## src/rtl/regfile_bypass_sb_pkg.sv

```systemverilog
// Shared types for the bypassing register file: clear-sequencer states and depth helper.
package regfile_bypass_sb_pkg;

  typedef enum logic {
    StClear = 1'b0,
    StReady = 1'b1
  } state_e;

  function automatic int unsigned depth(input int unsigned addr_w);
    return 32'd1 << addr_w;
  endfunction

endpackage

```

## src/rtl/regfile_bypass_sb_if.sv

```systemverilog
// Decode/writeback-facing bundle of the register file: read ports, write port, scoreboard, clear.
interface regfile_bypass_sb_if #(
  parameter int unsigned DATA_W = 16,
  parameter int unsigned ADDR_W = 5
);

  logic              clear;
  logic              ready;
  logic              we;
  logic [ADDR_W-1:0] write_reg;
  logic [DATA_W-1:0] write_data;
  logic [ADDR_W-1:0] read_reg1;
  logic [ADDR_W-1:0] read_reg2;
  logic [DATA_W-1:0] read_data1;
  logic [DATA_W-1:0] read_data2;
  logic              busy_set;
  logic [ADDR_W-1:0] busy_set_reg;
  logic              busy1;
  logic              busy2;

  modport master (
    output clear, we, write_reg, write_data, read_reg1, read_reg2, busy_set, busy_set_reg,
    input  ready, read_data1, read_data2, busy1, busy2
  );

  modport slave (
    input  clear, we, write_reg, write_data, read_reg1, read_reg2, busy_set, busy_set_reg,
    output ready, read_data1, read_data2, busy1, busy2
  );

endinterface

```

## src/rtl/regfile_scoreboard.sv

```systemverilog
// Per-register busy bits for the issue stage; a new producer (set) supersedes a retiring one.
module regfile_scoreboard
  import regfile_bypass_sb_pkg::*;
#(
  parameter int unsigned ADDR_W   = 5,
  parameter bit          ZERO_REG = 1'b1
) (
  input  logic              clk_i,
  input  logic              rst_i,
  input  logic              flush_i,
  input  logic              set_i,
  input  logic [ADDR_W-1:0] set_reg_i,
  input  logic              clr_i,
  input  logic [ADDR_W-1:0] clr_reg_i,
  input  logic [ADDR_W-1:0] rd_reg1_i,
  input  logic [ADDR_W-1:0] rd_reg2_i,
  output logic              busy1_o,
  output logic              busy2_o
);

  localparam int unsigned Depth = depth(ADDR_W);

  logic [Depth-1:0] busy_q, busy_d;

  always_comb begin
    busy_d = busy_q;
    if (clr_i) busy_d[clr_reg_i] = 1'b0;
    // Applied after the clear so a same-index set wins.
    if (set_i) busy_d[set_reg_i] = 1'b1;
    if (flush_i) busy_d = '0;
    if (ZERO_REG) busy_d[0] = 1'b0;
  end

  always_ff @(posedge clk_i or posedge rst_i) begin
    if (rst_i) begin
      busy_q <= '0;
    end else begin
      busy_q <= busy_d;
    end
  end

  assign busy1_o = busy_q[rd_reg1_i];
  assign busy2_o = busy_q[rd_reg2_i];

endmodule

```

## src/rtl/regfile_bypass_sb.sv

```systemverilog
// Register file with optional zero register, write-to-read bypass, clear sequencer and scoreboard.
module regfile_bypass_sb
  import regfile_bypass_sb_pkg::*;
#(
  parameter int unsigned DATA_W   = 16,
  parameter int unsigned ADDR_W   = 5,
  parameter bit          ZERO_REG = 1'b1,
  parameter bit          BYPASS   = 1'b1
) (
  input logic               clk,
  input logic               rst,
  regfile_bypass_sb_if.slave bus
);

  localparam int unsigned       Depth   = depth(ADDR_W);
  localparam logic [ADDR_W:0]   LastIdx = (ADDR_W + 1)'(Depth - 1);

  state_e            state_q, state_d;
  logic [ADDR_W:0]   clr_idx_q, clr_idx_d;
  logic [DATA_W-1:0] regs_q [Depth];
  logic              ready;
  logic              wr_en;
  logic              flush;
  logic              sb_busy1, sb_busy2;

  assign ready = (state_q == StReady);
  assign wr_en = ready && bus.we && !(ZERO_REG && (bus.write_reg == '0));

  always_comb begin
    state_d   = state_q;
    clr_idx_d = clr_idx_q;
    flush     = 1'b0;
    unique case (state_q)
      StClear: begin
        clr_idx_d = clr_idx_q + (ADDR_W + 1)'(1);
        if (clr_idx_q == LastIdx) begin
          state_d   = StReady;
          clr_idx_d = '0;
        end
      end
      StReady: begin
        if (bus.clear) begin
          state_d   = StClear;
          clr_idx_d = '0;
          flush     = 1'b1;
        end
      end
      default: state_d = StClear;
    endcase
  end

  always_ff @(posedge clk or posedge rst) begin
    if (rst) begin
      state_q   <= StClear;
      clr_idx_q <= '0;
    end else begin
      state_q   <= state_d;
      clr_idx_q <= clr_idx_d;
    end
  end

  // Storage has no reset; the clear sequence defines its content.
  always_ff @(posedge clk) begin
    if (!ready) begin
      regs_q[clr_idx_q[ADDR_W-1:0]] <= '0;
    end else if (wr_en) begin
      regs_q[bus.write_reg] <= bus.write_data;
    end
  end

  always_comb begin
    bus.read_data1 = regs_q[bus.read_reg1];
    bus.read_data2 = regs_q[bus.read_reg2];
    if (BYPASS && wr_en && (bus.write_reg == bus.read_reg1)) bus.read_data1 = bus.write_data;
    if (BYPASS && wr_en && (bus.write_reg == bus.read_reg2)) bus.read_data2 = bus.write_data;
    if (ZERO_REG && (bus.read_reg1 == '0)) bus.read_data1 = '0;
    if (ZERO_REG && (bus.read_reg2 == '0)) bus.read_data2 = '0;
    if (!ready) begin
      bus.read_data1 = '0;
      bus.read_data2 = '0;
    end
  end

  regfile_scoreboard #(
    .ADDR_W  (ADDR_W),
    .ZERO_REG(ZERO_REG)
  ) u_scoreboard (
    .clk_i    (clk),
    .rst_i    (rst),
    .flush_i  (flush),
    .set_i    (ready && bus.busy_set),
    .set_reg_i(bus.busy_set_reg),
    .clr_i    (ready && bus.we),
    .clr_reg_i(bus.write_reg),
    .rd_reg1_i(bus.read_reg1),
    .rd_reg2_i(bus.read_reg2),
    .busy1_o  (sb_busy1),
    .busy2_o  (sb_busy2)
  );

  assign bus.ready = ready;
  assign bus.busy1 = ready && sb_busy1;
  assign bus.busy2 = ready && sb_busy2;

endmodule

```

## src/flat_wrapper.sv

```systemverilog
// flat-port wrapper written by rule: the top's interface ports become plain ports
module regfile_bypass_sb_flat import regfile_bypass_sb_pkg::*;
#(
  parameter int unsigned DATA_W   = 16,
  parameter int unsigned ADDR_W   = 5,
  parameter bit          ZERO_REG = 1'b1,
  parameter bit          BYPASS   = 1'b1
)
  (clk, rst, bus_clear, bus_we, bus_write_reg, bus_write_data, bus_read_reg1, bus_read_reg2, bus_busy_set, bus_busy_set_reg, bus_ready, bus_read_data1, bus_read_data2, bus_busy1, bus_busy2);
  regfile_bypass_sb_if #(.DATA_W(DATA_W), .ADDR_W(ADDR_W)) bus_i ();
  input logic clk;
  input logic rst;
  input wire logic [$bits(bus_i.clear)-1:0] bus_clear;
  input wire logic [$bits(bus_i.we)-1:0] bus_we;
  input wire logic [$bits(bus_i.write_reg)-1:0] bus_write_reg;
  input wire logic [$bits(bus_i.write_data)-1:0] bus_write_data;
  input wire logic [$bits(bus_i.read_reg1)-1:0] bus_read_reg1;
  input wire logic [$bits(bus_i.read_reg2)-1:0] bus_read_reg2;
  input wire logic [$bits(bus_i.busy_set)-1:0] bus_busy_set;
  input wire logic [$bits(bus_i.busy_set_reg)-1:0] bus_busy_set_reg;
  output wire logic [$bits(bus_i.ready)-1:0] bus_ready;
  output wire logic [$bits(bus_i.read_data1)-1:0] bus_read_data1;
  output wire logic [$bits(bus_i.read_data2)-1:0] bus_read_data2;
  output wire logic [$bits(bus_i.busy1)-1:0] bus_busy1;
  output wire logic [$bits(bus_i.busy2)-1:0] bus_busy2;
  assign bus_i.clear = bus_clear;
  assign bus_i.we = bus_we;
  assign bus_i.write_reg = bus_write_reg;
  assign bus_i.write_data = bus_write_data;
  assign bus_i.read_reg1 = bus_read_reg1;
  assign bus_i.read_reg2 = bus_read_reg2;
  assign bus_i.busy_set = bus_busy_set;
  assign bus_i.busy_set_reg = bus_busy_set_reg;
  assign bus_ready = bus_i.ready;
  assign bus_read_data1 = bus_i.read_data1;
  assign bus_read_data2 = bus_i.read_data2;
  assign bus_busy1 = bus_i.busy1;
  assign bus_busy2 = bus_i.busy2;
  regfile_bypass_sb #(.DATA_W(DATA_W), .ADDR_W(ADDR_W), .ZERO_REG(ZERO_REG), .BYPASS(BYPASS)) u_core (.clk(clk), .rst(rst), .bus(bus_i));
endmodule
```

## config.mk

```make
export PLATFORM = asap7
export DESIGN_NAME = regfile_bypass_sb_flat
export DESIGN_NICKNAME = d
export VERILOG_FILES = /design/src/rtl/regfile_bypass_sb_pkg.sv /design/src/rtl/regfile_bypass_sb_if.sv /design/src/rtl/regfile_scoreboard.sv /design/src/rtl/regfile_bypass_sb.sv /design/src/flat_wrapper.sv
export SDC_FILE = /design/constraint.sdc
export NUM_CORES = 1
export LEC_CHECK = 0
export ABC_AREA = 0
export BUFFER_PORTS_ARGS = -buffer_cell BUFx4_ASAP7_75t_R
export CORE_ASPECT_RATIO = 0.9
export CORE_UTILIZATION = 51
export CORNER = TC
export DETAILED_ROUTE_END_ITERATION = 7
export PLACE_DENSITY_LB_ADDON = 0.05
export SLEW_MARGIN = 5
export SYNTH_ARGS = -nofsm -noshare
export SYNTH_HDL_FRONTEND = slang
export SYNTH_SLANG_ARGS = --single-unit
```

## constraint.sdc

```tcl
# times in ps, capacitances in fF
create_clock -name clk -period 400 [get_ports clk]
set_input_delay 20 -clock clk [delete_from_list [all_inputs] [get_ports clk]]
set_output_delay 20 -clock clk [all_outputs]
set_load 0.5 [all_outputs]
```

## asap7_excerpts/config.mk

```make
# From asap7/config.mk (excerpt)
# The design's config.mk overrides what is set with ?=.
export DONT_USE_CELLS          = *x1p*_ASAP7* *xp*_ASAP7*
export DONT_USE_CELLS          += SDF* ICG*
export PLACE_DENSITY ?= 0.60
export MIN_ROUTING_LAYER       ?= M2
export MIN_CLK_ROUTING_LAYER   ?= M4
export MAX_ROUTING_LAYER       ?= M7
```

## asap7_excerpts/tech.lef

```lef
# From asap7/lef/asap7_tech_1x_201209.lef (excerpt)
LAYER M1
  TYPE ROUTING ;
  DIRECTION VERTICAL ;
  PITCH 0.036 ;
  WIDTH 0.018 ;
END M1
LAYER M2
  TYPE ROUTING ;
  DIRECTION HORIZONTAL ;
  WIDTH 0.018 ;
  PITCH 0.045 0.036 ;
END M2
LAYER M3
  TYPE ROUTING ;
  DIRECTION VERTICAL ;
  PITCH 0.036 ;
  WIDTH 0.018 ;
END M3
LAYER M4
  TYPE ROUTING ;
  DIRECTION HORIZONTAL ;
  PITCH 0.048 ;
  WIDTH 0.024 ;
END M4
LAYER M5
  TYPE ROUTING ;
  DIRECTION VERTICAL ;
  PITCH 0.048 ;
  WIDTH 0.024 ;
END M5
LAYER M6
  TYPE ROUTING ;
  DIRECTION HORIZONTAL ;
  PITCH 0.064 ;
  WIDTH 0.032 ;
END M6
LAYER M7
  TYPE ROUTING ;
  DIRECTION VERTICAL ;
  PITCH 0.064 ;
  WIDTH 0.032 ;
  TYPE ROUTING ;
  DIRECTION VERTICAL ;
END M7
# From asap7/lef/asap7sc7p5t_28_R_1x_220121a.lef (excerpt)
SITE asap7sc7p5t
  CLASS CORE ;
  SIZE 0.054 BY 0.270 ;
END asap7sc7p5t
```

## asap7_excerpts/setRC.tcl

```tcl
# From asap7/setRC.tcl (excerpt)
# kohm/um and fF/um, for estimates until the routed wires are extracted.
set_layer_rc -layer M2 -resistance 4.62311E-02 -capacitance 1.84542E-01
set_layer_rc -layer M3 -resistance 3.63251E-02 -capacitance 1.53955E-01
set_layer_rc -layer M4 -resistance 2.03083E-02 -capacitance 1.89434E-01
set_layer_rc -layer M5 -resistance 1.93005E-02 -capacitance 1.71593E-01
set_layer_rc -layer M6 -resistance 1.18619E-02 -capacitance 1.76146E-01
set_layer_rc -layer M7 -resistance 1.25311E-02 -capacitance 1.47030E-01
set_wire_rc -signal -resistance 3.23151E-02 -capacitance 1.73323E-01
set_wire_rc -clock -resistance 5.13971E-02 -capacitance 1.44549E-01
```

## asap7_excerpts/cells.lib

```liberty
/* Parts of the Liberty data used for synthesis and timing (excerpt, values as in the source).
   Cells: for some kinds of gate, the type with the most total area after synthesis (run 1). Some
   cells of the worst setup path after layout (run 1) are included. Delay tables are given for some
   arcs of that path, cut to the rows and columns near its slews and loads. Of an arc's conditions,
   only those that set its delay on the path are kept. Units and nominal conditions, the same in
   each file, are given once. Everything else is left out. */
/* asap7/lib/NLDM/asap7sc7p5t_AO_RVT_TT_nldm_211120.lib.gz */
library (asap7sc7p5t_AO_RVT_TT_nldm_211120) {
  delay_model : table_lookup;
  capacitive_load_unit (1,ff);
  leakage_power_unit : "1pW";
  time_unit : "1ps";
  voltage_unit : "1V";
  input_threshold_pct_fall : 50;
  input_threshold_pct_rise : 50;
  nom_temperature : 25;
  nom_voltage : 0.7;
  output_threshold_pct_fall : 50;
  output_threshold_pct_rise : 50;
  slew_lower_threshold_pct_fall : 10;
  slew_lower_threshold_pct_rise : 10;
  slew_upper_threshold_pct_fall : 90;
  slew_upper_threshold_pct_rise : 90;
  operating_conditions (PVT_0P7V_25C) {
    process : 1;
    temperature : 25;
    voltage : 0.7;
  }
  lu_table_template (delay_template_7x7_x1) {
    variable_1 : input_net_transition;
    variable_2 : total_output_net_capacitance;
  }
  cell (AO21x1_ASAP7_75t_R) {
    area : 0.08748;
    leakage_power () {
      value : 121.333;
    }
    pin (Y) {
      direction : output;
      function : "(A1 * A2) + (B)";
    }
    pin (A1) {
      direction : input;
      capacitance : 0.556025;
      rise_capacitance : 0.556025;
      fall_capacitance : 0.547479;
    }
    pin (A2) {
      direction : input;
      capacitance : 0.57002;
      rise_capacitance : 0.57002;
      fall_capacitance : 0.56961;
    }
    pin (B) {
      direction : input;
      capacitance : 0.570737;
      rise_capacitance : 0.56451;
      fall_capacitance : 0.570737;
    }
  }
  cell (AOI211x1_ASAP7_75t_R) {
    area : 0.17496;
    pin (Y) {
      direction : output;
      function : "(!A1 * !B * !C) + (!A2 * !B * !C)";
      timing () {
        related_pin : "B";
        timing_sense : negative_unate;
        timing_type : combinational;
        when : "(!A1 * A2 * !C)";
        cell_rise (delay_template_7x7_x1) {
          index_1 ("10, 20, 40");
          index_2 ("5.76, 11.52, 23.04");
          values ( \
            "43.6016, 76.8859, 143.404", \
            "46.1178, 79.5266, 145.912", \
            "51.2719, 84.687, 151.073" \
          );
        }
      }
    }
    pin (A1) {
      direction : input;
      capacitance : 0.821352;
      rise_capacitance : 0.813361;
      fall_capacitance : 0.821352;
    }
    pin (A2) {
      direction : input;
      capacitance : 0.905058;
      rise_capacitance : 0.889274;
      fall_capacitance : 0.905058;
    }
    pin (B) {
      direction : input;
      capacitance : 0.880672;
      rise_capacitance : 0.866963;
      fall_capacitance : 0.880672;
    }
    pin (C) {
      direction : input;
      capacitance : 0.96419;
      rise_capacitance : 0.96419;
      fall_capacitance : 0.96351;
    }
  }
}
/* asap7/lib/NLDM/asap7sc7p5t_INVBUF_RVT_TT_nldm_220122.lib.gz */
library (asap7sc7p5t_INVBUF_RVT_TT_nldm_211120) {
  lu_table_template (delay_template_7x7_x1) {
    variable_1 : input_net_transition;
    variable_2 : total_output_net_capacitance;
  }
  cell (BUFx12_ASAP7_75t_R) {
    area : 0.23328;
    pin (Y) {
      direction : output;
      function : "A";
      timing () {
        related_pin : "A";
        timing_sense : positive_unate;
        timing_type : combinational;
        cell_fall (delay_template_7x7_x1) {
          index_1 ("5, 10");
          index_2 ("11.52, 23.04, 46.08, 92.16");
          values ( \
            "26.4524, 30.9747, 38.5888, 52.3183", \
            "28.3528, 32.8077, 40.4207, 54.1714" \
          );
        }
      }
    }
    pin (A) {
      direction : input;
      capacitance : 1.20393;
      rise_capacitance : 1.20393;
      fall_capacitance : 1.20365;
    }
  }
}
/* asap7/lib/NLDM/asap7sc7p5t_OA_RVT_TT_nldm_211120.lib.gz */
library (asap7sc7p5t_OA_RVT_TT_nldm_211120) {
  cell (OA211x2_ASAP7_75t_R) {
    area : 0.11664;
    leakage_power () {
      value : 158.446;
    }
    pin (Y) {
      direction : output;
      function : "(A1 * B * C) + (A2 * B * C)";
    }
    pin (A1) {
      direction : input;
      capacitance : 0.488092;
      rise_capacitance : 0.483123;
      fall_capacitance : 0.488092;
    }
    pin (A2) {
      direction : input;
      capacitance : 0.516908;
      rise_capacitance : 0.516651;
      fall_capacitance : 0.516908;
    }
    pin (B) {
      direction : input;
      capacitance : 0.393812;
      rise_capacitance : 0.393812;
      fall_capacitance : 0.387549;
    }
    pin (C) {
      direction : input;
      capacitance : 0.404454;
      rise_capacitance : 0.404454;
      fall_capacitance : 0.395856;
    }
  }
}
/* asap7/lib/NLDM/asap7sc7p5t_SEQ_RVT_TT_nldm_220123.lib */
library (asap7sc7p5t_SEQ_RVT_TT_nldm_220123) {
  cell (DFFHQNx1_ASAP7_75t_R) {
    area : 0.2916;
    leakage_power () {
      value : 229.737;
    }
    pin (QN) {
      direction : output;
      function : "IQN";
    }
    pin (CLK) {
      direction : input;
      capacitance : 0.474736;
      rise_capacitance : 0.474467;
      fall_capacitance : 0.474736;
    }
    pin (D) {
      direction : input;
      capacitance : 0.558822;
      rise_capacitance : 0.558822;
      fall_capacitance : 0.555706;
    }
    ff (IQN,IQNN) {
      clocked_on : "CLK";
      next_state : "!D";
    }
  }
}
/* asap7/lib/NLDM/asap7sc7p5t_SIMPLE_RVT_TT_nldm_211120.lib.gz */
library (asap7sc7p5t_SIMPLE_RVT_TT_nldm_211120) {
  lu_table_template (delay_template_7x7_x1) {
    variable_1 : input_net_transition;
    variable_2 : total_output_net_capacitance;
  }
  cell (NAND2x1_ASAP7_75t_R) {
    area : 0.08748;
    leakage_power () {
      value : 91.2355;
    }
    pin (Y) {
      direction : output;
      function : "(!A) + (!B)";
    }
    pin (A) {
      direction : input;
      capacitance : 0.990183;
      rise_capacitance : 0.990183;
      fall_capacitance : 0.953971;
    }
    pin (B) {
      direction : input;
      capacitance : 0.990331;
      rise_capacitance : 0.988843;
      fall_capacitance : 0.990331;
    }
  }
  cell (NOR2x1_ASAP7_75t_R) {
    area : 0.08748;
    leakage_power () {
      value : 82.0628;
    }
    pin (Y) {
      direction : output;
      function : "(!A * !B)";
    }
    pin (A) {
      direction : input;
      capacitance : 1.00136;
      rise_capacitance : 0.963743;
      fall_capacitance : 1.00136;
    }
    pin (B) {
      direction : input;
      capacitance : 1.01718;
      rise_capacitance : 1.01718;
      fall_capacitance : 1.01471;
    }
  }
  cell (OR5x1_ASAP7_75t_R) {
    area : 0.11664;
    pin (Y) {
      direction : output;
      function : "(A) + (B) + (C) + (D) + (E)";
      timing () {
        related_pin : "A";
        timing_sense : positive_unate;
        timing_type : combinational;
        cell_fall (delay_template_7x7_x1) {
          index_1 ("10, 20");
          index_2 ("1.44, 2.88, 5.76");
          values ( \
            "42.1319, 49.4016, 61.2732", \
            "44.2094, 51.4692, 63.3391" \
          );
        }
      }
    }
    pin (A) {
      direction : input;
      capacitance : 0.516661;
      rise_capacitance : 0.516661;
      fall_capacitance : 0.515297;
    }
    pin (B) {
      direction : input;
      capacitance : 0.469667;
      rise_capacitance : 0.458156;
      fall_capacitance : 0.469667;
    }
    pin (C) {
      direction : input;
      capacitance : 0.468006;
      rise_capacitance : 0.456165;
      fall_capacitance : 0.468006;
    }
    pin (D) {
      direction : input;
      capacitance : 0.468636;
      rise_capacitance : 0.457041;
      fall_capacitance : 0.468636;
    }
    pin (E) {
      direction : input;
      capacitance : 0.505944;
      rise_capacitance : 0.493509;
      fall_capacitance : 0.505944;
    }
  }
  cell (XOR2x2_ASAP7_75t_R) {
    area : 0.16038;
    pin (Y) {
      direction : output;
      function : "(A * !B) + (!A * B)";
      timing () {
        related_pin : "A";
        timing_sense : positive_unate;
        timing_type : combinational;
        when : "!B";
        cell_fall (delay_template_7x7_x1) {
          index_1 ("80, 160, 320");
          index_2 ("1.44, 2.88, 5.76");
          values ( \
            "47.2866, 51.0769, 57.1851", \
            "60.94, 65.0795, 71.4726", \
            "79.6934, 84.3807, 91.3588" \
          );
        }
      }
    }
    pin (A) {
      direction : input;
      capacitance : 0.920837;
      rise_capacitance : 0.839147;
      fall_capacitance : 0.920837;
    }
    pin (B) {
      direction : input;
      capacitance : 0.972031;
      rise_capacitance : 0.972031;
      fall_capacitance : 0.964337;
    }
  }
}
```

Word-level counts from Yosys, hierarchy flattened
Memories as Yosys holds them, arrays and structs flattened.
Cells that the tools add are included.
W data, S select, Z words.
{"block": "totals", "register_bits": 38, "ramBits": 512, "wordCells": 65, "mem_count": 1, "input_bits": 41, "output_inout_bits": 35}
{"block": "classes", "n_lt_le_gt_ge": 6, "n_bitwise": 4, "n_addsub": 1, "n_mux": 32, "n_eq_ne": 4, "reduce_logical": 14}
{"memory": "u_core.regs_q", "depth": 32, "width": 16, "read_ports": 2, "rd_clocked_by_memory_dff": 0, "write_ports": 1, "line": "regfile_bypass_sb.sv:20", "text": "logic [DATA_W-1:0] regs_q [Depth];"}
{"cell": "$mux W16", "count": 7}
{"cell": "$mux W32", "count": 3}
{"cell": "$and A32 B32 Y32", "count": 1}
{"cell": "$not A32 Y32", "count": 1}
{"cell": "$or A32 B32 Y32", "count": 1}
{"cell": "$lt A5 B6 Y1 const B", "count": 4}
{"cell": "$reduce_or A16 Y1", "count": 1}
{"cell": "$logic_not A5 Y1", "count": 3}
{"cell": "$mux W1", "count": 13}
{"cell": "$mux W6", "count": 2}
{"cell": "$pmux W6 S2", "count": 1}
{"cell": "$bmux W1 S5", "count": 2}
{"cell": "$demux W1 S5", "count": 2}
{"cell": "$eq A5 B5 Y1", "count": 2}
{"cell": "$ge A5 B1 Y1 const B", "count": 2}
{"cell": "$logic_and A1 B1 Y1", "count": 9}
{"cell": "$add A6 B1 Y6 const B", "count": 1}
{"cell": "$eq A6 B5 Y1 const B", "count": 1}
{"cell": "$mux W5", "count": 1}
{"cell": "$ne A2 B2 Y1 const B", "count": 1}
{"cell": "$pmux W1 S2", "count": 1}
{"cell": "$logic_not A1 Y1", "count": 1}
{"cell": "$not A1 Y1", "count": 1}

Logic depth before layout (Yosys ltp)
Gate-level depths: netlist (run 1).
{"block": "depth", "ltp_word": 10, "depth_mapped": 11, "ltp_nobuf": 6}

By module
A second synthesis (run 1) with hierarchy kept.
{"block": "unflattened", "cells_unflattened": 3979, "hier_area_um2": 475.993}
{"module": "regfile_bypass_sb", "area_each_um2": 441.818, "cells_per_inst": 3693, "seq_area_each_um2": 151.953, "instances": 1}
{"module": "regfile_scoreboard", "area_each_um2": 34.176, "cells_per_inst": 286, "seq_area_each_um2": 11.751, "instances": 1}

Worst setup path after synthesis (run 1)
Ideal clock, no wire load.
{"block": "synth_path", "path_type": "register to register", "start": "register u_core.state_q, in the netlist u_core.bus.ready", "end": "memory u_core.regs_q[17][1]", "setup_time_ps": 18.0, "arrival_ps": 325.2, "stages_incl_launch_ff": 9, "slack_ps": 56.9, "period_less_slack_ps": 343.1, "n_path_buf": 2, "t_required_ps": 382.0, "path_cell_list": "DFFASRHQNx1 INVx1 BUFx2 NAND2x1 AOI221x1 OR3x2 BUFx6f NAND2x1 OA21x2"}
{"block": "synth_between", "elab_chain_cells": 7, "word_cells_on_any_way": 10, "classes_between": "mux (7); reduce/logical (3)"}
{"element": "start, declared", "line": "regfile_bypass_sb.sv:18", "text": "state_e state_q, state_d;"}
{"element": "start signal, assigned", "line": "regfile_bypass_sb.sv:54", "text": "state_q <= StClear;"}
{"element": "start signal, assigned", "line": "regfile_bypass_sb.sv:57", "text": "state_q <= state_d;"}
{"element": "$logic_and A1 B1 Y1 (2 in a row)", "line": "regfile_bypass_sb.sv:27", "text": "assign wr_en = ready && bus.we && !(ZERO_REG && (bus.write_reg == '0));"}
{"element": "$mux W1", "line": "regfile_bypass_sb.sv:66", "text": "end else if (wr_en) begin"}
{"element": "$mux W1", "line": "regfile_bypass_sb.sv:64", "text": "if (!ready) begin"}
{"element": "$mux W1 (implied by the code)", "line": "regfile_bypass_sb.sv:67", "text": "regs_q[bus.write_reg] <= bus.write_data;"}
{"element": "$reduce_or A16 Y1 (no source line)"}
{"element": "$mux W16 (no source line), or another cell as far along"}
{"element": "end, declared", "line": "regfile_bypass_sb.sv:20"}
Parallel ways exist; a longest one is shown, timed or not.

Final worst setup path (run 1)
{"block": "layout_path", "start": "input bus_read_reg1[0]", "end": "output bus_read_data1[4]"}
{"block": "layout_between", "elab_chain_cells": 5, "word_cells_on_any_way": 7, "classes_between": "eq/ne (1); mux (3); reduce/logical (2); memory (1)"}
{"element": "start, declared", "line": "flat_wrapper.sv:17", "text": "input wire logic [$bits(bus_i.read_reg1)-1:0] bus_read_reg1;"}
{"element": "parallel branches: the longest is 3 deep, another holds $mem_v2 Z32 W16"}
{"element": "$mux W16 (*)", "line": "regfile_bypass_sb.sv:76", "text": "if (ZERO_REG && (bus.read_reg1 == '0)) bus.read_data1 = '0;"}
{"element": "$mux W16 (*)", "line": "regfile_bypass_sb.sv:78", "text": "if (!ready) begin"}
{"element": "end, declared", "line": "flat_wrapper.sv:22", "text": "output wire logic [$bits(bus_i.read_data1)-1:0] bus_read_data1;"}
Every way passes the cells marked *.

Use of the excerpt's cells after synthesis (run 1)
{"cell_type": "DFFHQNx1", "count": 512, "total_area_um2": 149.299}
{"cell_type": "AO21x1", "count": 593, "total_area_um2": 51.876}
{"cell_type": "OA211x2", "count": 411, "total_area_um2": 47.939}
{"cell_type": "NAND2x1", "count": 529, "total_area_um2": 46.277}
{"cell_type": "NOR2x1", "count": 411, "total_area_um2": 35.954}
{"cell_type": "AOI211x1", "count": 12, "total_area_um2": 2.100}
{"cell_type": "XOR2x2", "count": 5, "total_area_um2": 0.802}
{"cell_type": "OR5x1", "count": 3, "total_area_um2": 0.350}
{"cell_type": "other types (35)", "count": 1539, "total_area_um2": 144.225}
{"cell_type": "total", "count": 4015, "total_area_um2": 478.822}

Worst setup path after layout (run 1), arc by arc
Extracted parasitics: loads include the wires, and delays are computed at the effective capacitance, not at the whole load.
{"block": "layout_launch", "path_type": "input to output", "port_arrival_ps": 20.0}
{"cell_type": "BUFx12", "pins": "A->Y", "edges": "fall->fall", "input_wire_delay_ps": 0.1, "input_transition_ps": 0.3, "fanout": 32, "load_cap_fF": 40.25, "cell_delay_ps": 28.6}
{"cell_type": "BUFx10", "pins": "A->Y", "edges": "fall->fall", "input_wire_delay_ps": 10.7, "input_transition_ps": 50.9, "fanout": 55, "load_cap_fF": 51.13, "cell_delay_ps": 44.9}
{"cell_type": "XOR2x2", "pins": "A->Y", "edges": "fall->fall", "input_wire_delay_ps": 30.5, "input_transition_ps": 104.5, "fanout": 1, "load_cap_fF": 0.57, "cell_delay_ps": 49.1}
{"cell_type": "OR5x1", "pins": "A->Y", "edges": "fall->fall", "input_wire_delay_ps": 0.0, "input_transition_ps": 11.8, "fanout": 3, "load_cap_fF": 3.47, "cell_delay_ps": 52.1}
{"cell_type": "AOI211x1", "pins": "B->Y", "edges": "fall->rise", "input_wire_delay_ps": 0.2, "input_transition_ps": 36.6, "fanout": 16, "load_cap_fF": 10.70, "cell_delay_ps": 76.8}
{"cell_type": "AO32x1", "pins": "A3->Y", "edges": "rise->rise", "input_wire_delay_ps": 4.3, "input_transition_ps": 153.1, "fanout": 1, "load_cap_fF": 0.80, "cell_delay_ps": 39.5}
{"cell_type": "BUFx4", "pins": "A->Y", "edges": "rise->rise", "input_wire_delay_ps": 0.1, "input_transition_ps": 15.7, "fanout": 1, "load_cap_fF": 0.72, "cell_delay_ps": 24.5}
{"block": "layout_capture", "arrival_ps": 381.5, "t_required_ps": 380.0, "slack_ps": -1.5}

==> results of run 1 <==
## worst paths after layout
path,startpoint,to,slack (ps),cells after the start
max,bus_read_reg1[0],bus_read_data1[4],-1,7
min,bus_write_data[2],u_core.regs_q[5][2],4,4
max reg2reg,u_core.bus.ready,u_core.regs_q[5][2],25,7
min reg2reg,u_core.regs_q[0][10],u_core.regs_q[0][10],54,1
max in group asynchronous,rst,u_core.u_scoreboard.busy_q[11],336,7
min in group asynchronous,rst,u_core.u_scoreboard.busy_q[23],15,7
## Yosys cell counts, types with 15 or more instances
master         n
AO32x1        28
OR2x2         24
AO21x1       593
AND3x1        55
OA21x2       234
INVx1        286
NOR2x1       411
AND4x1        65
DFFHQNx1     512
DFFASRHQNx1   38
OA31x2        15
NAND2x1      529
OR4x1         80
BUFx3         36
OR3x1         74
AOI22x1       32
BUFx2        318
AND2x2       148
OA211x2      411
BUFx6f        20
## stage by stage
step | setup TNS, ps | total power [mW] | hold WS [ps]
finish | -2.60 | 5.28 | 4.41
global route | -187 | 5.41 | 2.00
CTS | -22.7 | 5.23 | 0.519
detailed placement | 0 | 3.94 | 54.4
global placement | 0 | 3.93 | 54.8
floorplan | 0 | 3.67 | 30.4
## layout by cell type, fill, tap and decap left out, drive strengths merged, types with 28 or more instances in the layout
cell type / n
AO21: 593
OR3: 79
TIEHI: 38
AO32: 28
INV: 297
OA211: 412
BUF: 401
NOR2: 411
DFFASRHQN: 38
NAND2: 529
AND2: 152
AND3: 61
OR4: 80
AND4: 66
DFFHQN: 512
OA21: 234
AOI22: 32
## cell type report
cell class	count	share of cell area
multi-input combinational	2801	0.536
sequential	550	0.321
timing repair buffer	355	0.0730
inverter	286	0.0247
clock buffer	46	0.0235
tap	268	0.0153
tie	38	0.00326
clock inverter	12	0.00260
## where the power goes
group          switching [mW]  internal [mW]
registers               0.210           2.01
clock network           0.619          0.641
logic                   0.957          0.848
## flip-flops by register name, indices dropped and copies added, names as in the netlist
signal	cells
u_core.bus.ready	1
u_core.regs_q	512
u_core.u_scoreboard.busy_q	31
u_core.clr_idx_q	6
## worst min-delay path, cell delays in order
cell,delay (ps)
BUFx2,15
BUFx4,28
AND2x2,36
AO21x1,29
## what timing repair did
action / CTS / global route
hold endpoints to repair: 175 / 0
pin swaps: 40 / 74
endpoints found under the setup margin: 30 / 34
hold buffers: 54 / 0
gates cloned: 1 / 1
setup buffers: 47 / 26
resized for setup: 49 / 16
## routing by layer
metal | GRT usage | vias to the layer above | wire length, um
M2 | 0.375 | 21600 | 5450
M3 | 0.312 | 2920 | 6770
M4 | 0.0396 | 283 | 1710
M5 | 0.0301 | 8 | 460
M7 | 0 | - | 0
M1 | - | 13900 | -
M6 | 0 | 0 | 7
## cell families (layout without fill, tap and decap cells)
| group | after synthesis | in the layout | synth area share |
|---|---|---|---|
| buffers and inverters | 664 | 699 | 0.0885 |
| AND/OR/NAND/NOR | 1409 | 1409 | 0.264 |
| flip-flops | 550 | 550 | 0.342 |
| other | 1 | 38 | 0.0000913 |
| XOR/XNOR | 11 | 11 | 0.00368 |
| AO/OA/AOI/OAI | 1380 | 1381 | 0.302 |
==> impl_metrics.csv, run 1 <==
group,metric,value,unit
floorplanning,dieArea,1070,um^2
pwr,power_leakage,489,nW
floorplanning,core_area,931,um^2
setup_path,cp_max_fo,55,
floorplanning,die_x,34.3,um
cts,cts.path.max_buffers,3,
placement,place_area,484,um^2
cells_and_area,final_core_util,0.547,
global_route,grt_pass1_vias,33000,
detailed_routing,viasPerCell,8.88,
timing,finClkSkew,15.5,ps
placement,place_congestion,0.605,
detailed_routing,via_count,38700,
cells_and_area,insertedDiodeCount,0,
synthesis,synth_area,479,um^2
synthesis,synthArstFlopShare,0.0691,
setup_path,crit_family,"compound AO/OA/AOI/OAI gates",
detailed_routing,drcViolationCount,0,
floorplanning,fp.dieH,31.1,um
min_path,holdCritPathClass,"input pin to flip-flop",
synthesis,synth_area_per_cell,0.119,um^2
timing,setup_ws,-1.49,ps
detailed_routing,wl_per_cell,3.31,um
floorplanning,start_util,0.514,
cts,cts_tree,"done",
placement,dp.cells,4170,
timing,timing.fmax,2490,MHz
pwr,p_per_area,10400,nW/um^2
timing,rsz0062_at_grt,"true",
synthesis,synth.distinct_cells,43,
synthesis,yosys-top-cells-area,"DFFHQNx1 31%, AO21x1 11%, OA211x2 10%",
cells_and_area,finalNonFillerCells,4356,
placement,port_buffers,75,
cts,root_buffer,"BUFx8",
floorplanning,ioPinCount,76,
detailed_routing,first_pass_iters,4,
synthesis,synth_cells,4015,
cells_and_area,seqCellArea,164,um^2
timing,setup_viol,4,
synthesis,synth_top_area_frac,0.312,
cells_and_area,drive_gt1_frac,0.317,
detailed_routing,routed_wl,14.4,mm
timing,hold_viol_final,0,
floorplanning,rows,107,
cts,cts.clk_slew.worst_paths,19,ps
global_route,grtUsageTotal,0.156,
cells_and_area,area_delta_synth_final,6.43,%
cts,clkLatencyLatePin,111,ps
cts,htree_levels,1,
cts,cts_made_buffers,31,
synthesis,ys_seq_elements,550,
placement,dpl.hpwl,9.58,mm
setup_path,slowest_stage,"AOI211x1",
setup_path,cp-end-kind,"primary output",
status,outcome,"finished, violations left",
cells_and_area,nNetsFinal,4104,
setup_path,path_cells,"BUFx12 -> BUFx10 -> XOR2x2 -> OR5x1 -> AOI211x1 -> AO32x1 -> BUFx4",
synthesis,ys.flop_type,"DFFHQNx1",
global_route,grt_overflow,0,
setup_path,critPathKind,"input pin to primary output",
pwr,ir_worst_vdd,6020,uV
setup_path,crit_required,380,ps
detailed_routing,final_antenna_net_count,0,
synthesis,synth_largest_area_cell,"DFFHQNx1",
cells_and_area,design_area,510,um^2
setup_path,startpoint_type,"input pin",
timing,worstMarginPinSlew,177,ps
synthesis,yosysWarnings,1,
cts,clock_sinks,550,
timing,period_needed,401,ps
status,violations,"negative setup slack",
placement,pre_cts_ws,25.3,ps
detailed_routing,drt-initial-drc-count,1139,
setup_path,max_stage_delay,77,ps
synthesis,ys_seq_area_frac,0.342,
setup_path,worst-path-buf-inv,3,
setup_path,worst_ep_arrival_time,381,ps
timing,finalMaxSlewViolations,0,
cells_and_area,multi_input_area,273,um^2
global_route,grt_first_pass_wirelength,20.5,mm
cells_and_area,fillers,4935,
timing,fin_crit_sh,1.00,
run,drv_cap,0,
timing,slew_headroom,0.447,
global_route,grt_start_max_net_pins,64,
Power figures use the tool's default switching activity.
==> run 2, diff against run 1 <==
--- a/config.mk
+++ b/config.mk
@@ -14,2 +14,3 @@
 export PLACE_DENSITY_LB_ADDON = 0.05
+export SKIP_LAST_GASP = 1
 export SLEW_MARGIN = 5
==> constraint.sdc (replaced) <==
# times in ps, capacitances in fF
create_clock -name clk -period 400 [get_ports clk]
set_input_delay 0 -clock clk [delete_from_list [all_inputs] [get_ports clk]]
set_output_delay 0 -clock clk [all_outputs]
set_load 0.5 [all_outputs]
==> run 2 against run 1 <==
The flow now finishes without violations. Clock skew shrank 5.3 ps. Clock-buffer cell count increased by 8. Die area unchanged. Via count fell by 1.1%. Critical path type is now flip-flop to flip-flop. Critical endpoint is now u_core.regs_q[6][6]. Largest cell class unchanged.
==> impl_metrics.csv, run 2 (same netlist as run 1, synthesis figures left out) <==
group,metric,value,unit
timing,timing.fmax,2530,MHz
status,outcome,"finished, final reports clean",
cells_and_area,largest_register_ffs,512,
setup_path,r2r_slack,4,ps
timing,finalMaxSlewViolations,0,
global_route,grt_start_max_net_pins,85,
cells_and_area,multi_input_area,273,um^2
floorplanning,ioPinCount,76,
min_path,worstHoldPathCells,5,
floorplanning,start_util,0.514,
cts,clock_sinks,550,
detailed_routing,via_count,38200,
run,drv_cap,0,
detailed_routing,wl_per_cell,3.36,um
setup_path,reg2reg_from,"u_core.bus.ready",
detailed_routing,viasPerCell,8.91,
min_path,worstHoldStart,"bus_write_data[14]",
cells_and_area,top_register,"u_core.regs_q",
cts,clkLatencyLatePin,96,ps
detailed_routing,final_antenna_net_count,0,
cts,root_buffer,"BUFx8",
timing,hold_viol_final,0,
global_route,grt_overflow,0,
cells_and_area,final_cell_mix,"593 x AO21x1, 528 x NAND2x1, 512 x DFFHQNx1, 411 x OA211x2, 411 x NOR2x1",
timing,finClkSkew,10.2,ps
placement,dpl.hpwl,9.59,mm
global_route,grt_pass1_vias,32300,
cts,post-cts-setup-buffer-count,0,
cells_and_area,seqCellArea,164,um^2
timing,slew_headroom,0.286,
cts,cts.path.max_buffers,3,
global_route,grt_first_pass_wirelength,20.4,mm
pwr,p_per_area,10500,nW/um^2
placement,port_buffers,75,
floorplanning,core_area,931,um^2
setup_path,ff2ff_path_depth,7,
floorplanning,die_x,34.3,um
detailed_routing,first_pass_iters,5,
min_path,hold_end,"u_core.regs_q[18][14]",
min_path,holdCritPathClass,"input pin to flip-flop",
setup_path,startpoint_type,"flip-flop",
cells_and_area,insertedDiodeCount,0,
timing,hold_ws,6.42,ps
cts,cts_tree,"done",
floorplanning,dieArea,1070,um^2
cells_and_area,fillers,4925,
cts,htree_levels,2,
global_route,grtUsageTotal,0.156,
pwr,power_leakage,474,nW
setup_path,cp_max_fo,32,
timing,fin_crit_sh,0.989,
setup_path,cp-end-kind,"flip-flop",
timing,worstMarginPinSlew,228,ps
setup_path,critPathKind,"flip-flop to flip-flop",
setup_path,r2r-end,"u_core.regs_q[6][6]",
detailed_routing,drt-initial-drc-count,1178,
cells_and_area,finalNonFillerCells,4290,
cells_and_area,nNetsFinal,4039,
cells_and_area,layout_commonest_cell,"AO21x1",
floorplanning,rows,107,
floorplanning,fp.dieH,31.1,um
timing,period_needed,396,ps
detailed_routing,routed_wl,14.4,mm
detailed_routing,drcViolationCount,0,
timing,tns,0,ps
setup_path,crit_required,485,ps
placement,place_congestion,0.601,
cells_and_area,reg.largest.list,"u_core.regs_q x512, u_core.u_scoreboard.busy_q x31, u_core.clr_idx_q x6",
placement,dp.cells,4158,
cts,cts_made_buffers,34,
cells_and_area,area_delta_synth_final,4.94,%
cells_and_area,drive_gt1_frac,0.304,
timing,setup_viol,0,
cts,cts.clk_slew.worst_paths,17,ps
setup_path,worst_ep_arrival_time,480,ps
pwr,ir_worst_vdd,6050,uV
[run 2: changes by cell type in the layout (fill, tap and decap cells not counted), moves of 12 or more]
| cell | previous run | this run |
|---|---|---|
| BUFx2 | 57 | 76 |
| BUFx4 | 43 | 73 |
| BUFx6f | 81 | 55 |
| BUFx3 | 156 | 79 |
| BUFx4f | 18 | 6 |
[run 2: final cells by class]
class / instances / area share
sequential: 550 / 0.326
timing repair buffer: 287 / 0.0586
clock inverter: 6 / 0.00110
tap: 268 / 0.0156
multi-input combinational: 2801 / 0.544
inverter: 286 / 0.0250
clock buffer: 54 / 0.0267
tie: 38 / 0.00331
[run 2: repair_timing]
item	4_1_cts	5_1_grt
cloned	1	0
hold buffers	71	0
endpoints found under the hold margin	262	0
pin swaps	3	3
gates resized for setup	7	1
endpoints found under the setup margin	16	10
[run 2: worst max-delay path, cell delays in order, from the launching register on]
cell	delay, ps
DFFASRHQNx1	65
BUFx3	36
OR3x1	45
NAND2x1	63
AND3x1	45
BUFx6f	26
NOR2x1	28
AO21x1	27
[run 2: how the worst max path moves through the flow]
| stage | from | to | slack, ps | depth (start not counted) |
|---|---|---|---|---|
| final | u_core.bus.ready | u_core.regs_q[6][6] | 4 | 7 |
| after global routing | u_core.bus.ready | bus_read_data2[1] | -0.1 | 7 |
| after CTS | u_core.bus.ready | bus_read_data2[8] | 4 | 7 |
| after detailed placement | bus_write_reg[2] | bus_read_data2[8] | 29 | 8 |
| after global placement | bus_read_reg2[2] | bus_read_data2[13] | 32 | 9 |
| after floorplan | u_core.bus.ready | u_core.regs_q[17][1] | 57 | 8 |
[run 2: power by group]
group / total (mW) / internal, mW / switching [mW]
combinational: 1.69 / 0.769 / 0.922
clock: 1.32 / 0.702 / 0.614
sequential: 2.25 / 2.02 / 0.230
total: 5.25 / 3.49 / 1.77
[run 2: layer usage]
metal  global-route usage  vias to the layer above  routed length (um)
M1                      -                    13700                   -
M2                  0.376                    21300                5420
M3                  0.308                     2943                6710
M4                 0.0460                      242                1840
M5                 0.0336                        2                 464
M6                      0                        0                   2
M7                      0                        -                   0
[run 2: through the flow]
step            util  worst slack, ps  total power [mW]  area (um^2)
2_1_floorplan      -             56.9              3.67          480
3_3_place_gp   0.518             31.8              3.92          483
3_5_place_dp   0.518             28.7              3.94          483
4_1_cts        0.540             4.05              5.23          502
5_1_grt        0.540           -0.113              5.36          502
6_report       0.540             4.49              5.25          502
==> run 3, diff against run 2 <==
Settings changed: MAX_ROUTING_LAYER set to M5.
==> run 3 against run 2 <==
Total power rose by 0.82%. Critical path type unchanged. Via count fell by 0.71%. Wire length fell by 1.4%. Sequential power barely moved. Cell count barely moved. Register-to-register slack improved by 8 ps. Clock-buffer cell count did not move. Largest cell class unchanged. Clock power rose by 4%.
==> impl_metrics.csv, run 3 (same netlist as run 1, synthesis figures left out) <==
group,metric,value,unit
status,outcome,"finished, final reports clean",
cells_and_area,insertedDiodeCount,0,
cells_and_area,final_cell_mix,"593 x AO21x1, 528 x NAND2x1, 512 x DFFHQNx1, 411 x OA211x2, 411 x NOR2x1",
timing,hold_viol_final,0,
cts,root_buffer,"BUFx8",
timing,slew_headroom,0.430,
pwr,power_frac_comb,0.317,
cells_and_area,largest_register_ffs,512,
cts,cts.clk_slew.worst_paths,16,ps
timing,setup_viol,0,
detailed_routing,via_count,38000,
floorplanning,rows,107,
setup_path,worst_ep_arrival_time,473,ps
pwr,power_leakage,475,nW
pwr,ir_worst_vdd,5250,uV
cells_and_area,seqCellArea,164,um^2
pwr,switching_share,0.332,
setup_path,path_cells,"BUFx3 -> OR3x1 -> NAND2x1 -> BUFx6f -> AND3x4 -> NOR2x1 -> AO21x1",
cells_and_area,area_delta_synth_final,5.10,%
global_route,grt_overflow,0,
detailed_routing,drcViolationCount,0,
setup_path,cp-end-kind,"flip-flop",
pwr,p_switching,1.76,mW
cts,htree_levels,2,
pwr,internal_power,3.54,mW
setup_path,cp_max_fo,32,
cells_and_area,drive_gt1_frac,0.305,
global_route,grt_start_max_net_pins,64,
cts,cts_made_buffers,34,
timing,rsz0062_at_grt,"false",
cells_and_area,layout_commonest_cell,"AO21x1",
floorplanning,core_area,931,um^2
pwr,clock_power_share,0.259,
cts,cts.path.max_buffers,3,
floorplanning,start_util,0.514,
timing,worstMarginPinSlew,182,ps
floorplanning,dieArea,1070,um^2
min_path,holdCritPathClass,"input pin to flip-flop",
cts,cts_tree,"done",
cells_and_area,final_core_util,0.540,
detailed_routing,first_pass_iters,5,
timing,period_needed,387,ps
pwr,power,5.30,mW
placement,pre_cts_ws,36.1,ps
placement,place_congestion,0.688,
timing,tns,0,ps
timing,finalMaxSlewViolations,0,
placement,port_buffers,75,
cts,clock_sinks,550,
timing,fin_crit_sh,0.968,
floorplanning,fp.dieH,31.1,um
setup_path,crit_family,"simple AND/OR/NAND/NOR gates",
setup_path,max_stage_delay,65,ps
placement,dpl.hpwl,9.55,mm
cells_and_area,finalNonFillerCells,4294,
timing,setup_ws,12.8,ps
detailed_routing,wl_per_cell,3.31,um
cells_and_area,reg.largest.list,"u_core.regs_q x512, u_core.u_scoreboard.busy_q x31, u_core.clr_idx_q x6",
cells_and_area,multi_input_area,273,um^2
detailed_routing,drt-initial-drc-count,1031,
setup_path,crit_required,486,ps
setup_path,startpoint_type,"flip-flop",
global_route,grt_pass1_vias,32300,
cells_and_area,nNetsFinal,4043,
global_route,grt_first_pass_wirelength,20.2,mm
setup_path,slowest_stage,"DFFASRHQNx1",
detailed_routing,routed_wl,14.2,mm
detailed_routing,final_antenna_net_count,0,
run,drv_cap,0,
global_route,grtUsageTotal,0.200,
timing,timing.fmax,2580,MHz
setup_path,worst-path-buf-inv,2,
cells_and_area,top_register,"u_core.regs_q",
setup_path,critPathKind,"flip-flop to flip-flop",
detailed_routing,viasPerCell,8.84,
cts,clkLatencyLatePin,97,ps
placement,dp.cells,4156,
pwr,pwr-share-seq,0.424,
cells_and_area,fillers,4916,
pwr,p_per_area,10500,nW/um^2
timing,finClkSkew,10.8,ps
floorplanning,die_x,34.3,um
floorplanning,ioPinCount,76,
## run 3: cell count changes in the layout (fill, tap and decap cells not counted)
cell and delta:
BUFx3 +9, BUFx6f -8, BUFx2 +3, BUFx24 +2, BUFx4f -2, CKINVDCx11 +1, INVx3 +1, INVx4 -1
INVx5 -1
## run 3: tightest hold or removal path, stage by stage
cell	delay, ps
BUFx2	14
BUFx4	23
BUFx2	24
OR3x1	26
OA21x2	24
NOR2x1	8
## run 3: cell type report
type / instances / share of cell area
Clock buffer: 54 / 0.0282
Clock inverter: 6 / 0.00162
Inverter: 286 / 0.0250
Multi-Input combinational cell: 2801 / 0.543
Sequential cell: 550 / 0.325
Tap cell: 268 / 0.0155
Tie cell: 38 / 0.00330
Timing Repair Buffer: 291 / 0.0579
## run 3: path summary, 6_finish.rpt
check                                      from                        endpoint  slack [ps]  cells past startpoint
max                            u_core.bus.ready             u_core.regs_q[2][8]          13                      7
min                         bus_busy_set_reg[2]  u_core.u_scoreboard.busy_q[11]          10                      6
max reg2reg                    u_core.bus.ready             u_core.regs_q[2][8]          13                      7
min reg2reg                u_core.regs_q[0][14]            u_core.regs_q[0][14]          55                      1
max in group asynchronous                   rst             u_core.clr_idx_q[4]         323                      7
min in group asynchronous                   rst  u_core.u_scoreboard.busy_q[12]          29                      7
## run 3: per-stage QoR
step | hold WS [ps] | cell area [um^2]
6_report | 10.2 | 503
5_1_grt | 5.37 | 503
4_1_cts | 0.391 | 503
3_3_place_gp | 37.8 | 482
2_1_floorplan | 10.4 | 480
3_5_place_dp | 38.2 | 482
## run 3: routing by layer
layer / part of all wire / up-vias / wire length [um] / GRT usage
M7: 0 / - / 0 / -
M5: 0.031 / 0 / 443 / 0.0313
M3: 0.47 / 2833 / 6760 / 0.311
M6: 0 / 0 / 0 / -
M2: 0.38 / 21100 / 5420 / 0.372
M1: - / 13700 / - / -
M4: 0.11 / 294 / 1610 / 0.0338
## run 3: repair_timing
action | CTS | global route
hold buffers | 75 | 0
pin swaps | 3 | 2
resized for setup | 7 | 1
endpoints found under the hold margin | 255 | 0
endpoints found under the setup margin | 16 | 16
setup buffers | 0 | 2
gates cloned | 1 | 0
## run 3: power groups by stage
stage / clock (mW) / combinational (mW) / sequential (mW)
2_1_floorplan: 0 / 1.41 / 2.27
3_3_place_gp: 0 / 1.61 / 2.30
3_5_place_dp: 0 / 1.62 / 2.30
4_1_cts: 1.37 / 1.65 / 2.25
5_1_grt: 1.42 / 1.73 / 2.26
6_report: 1.37 / 1.68 / 2.25
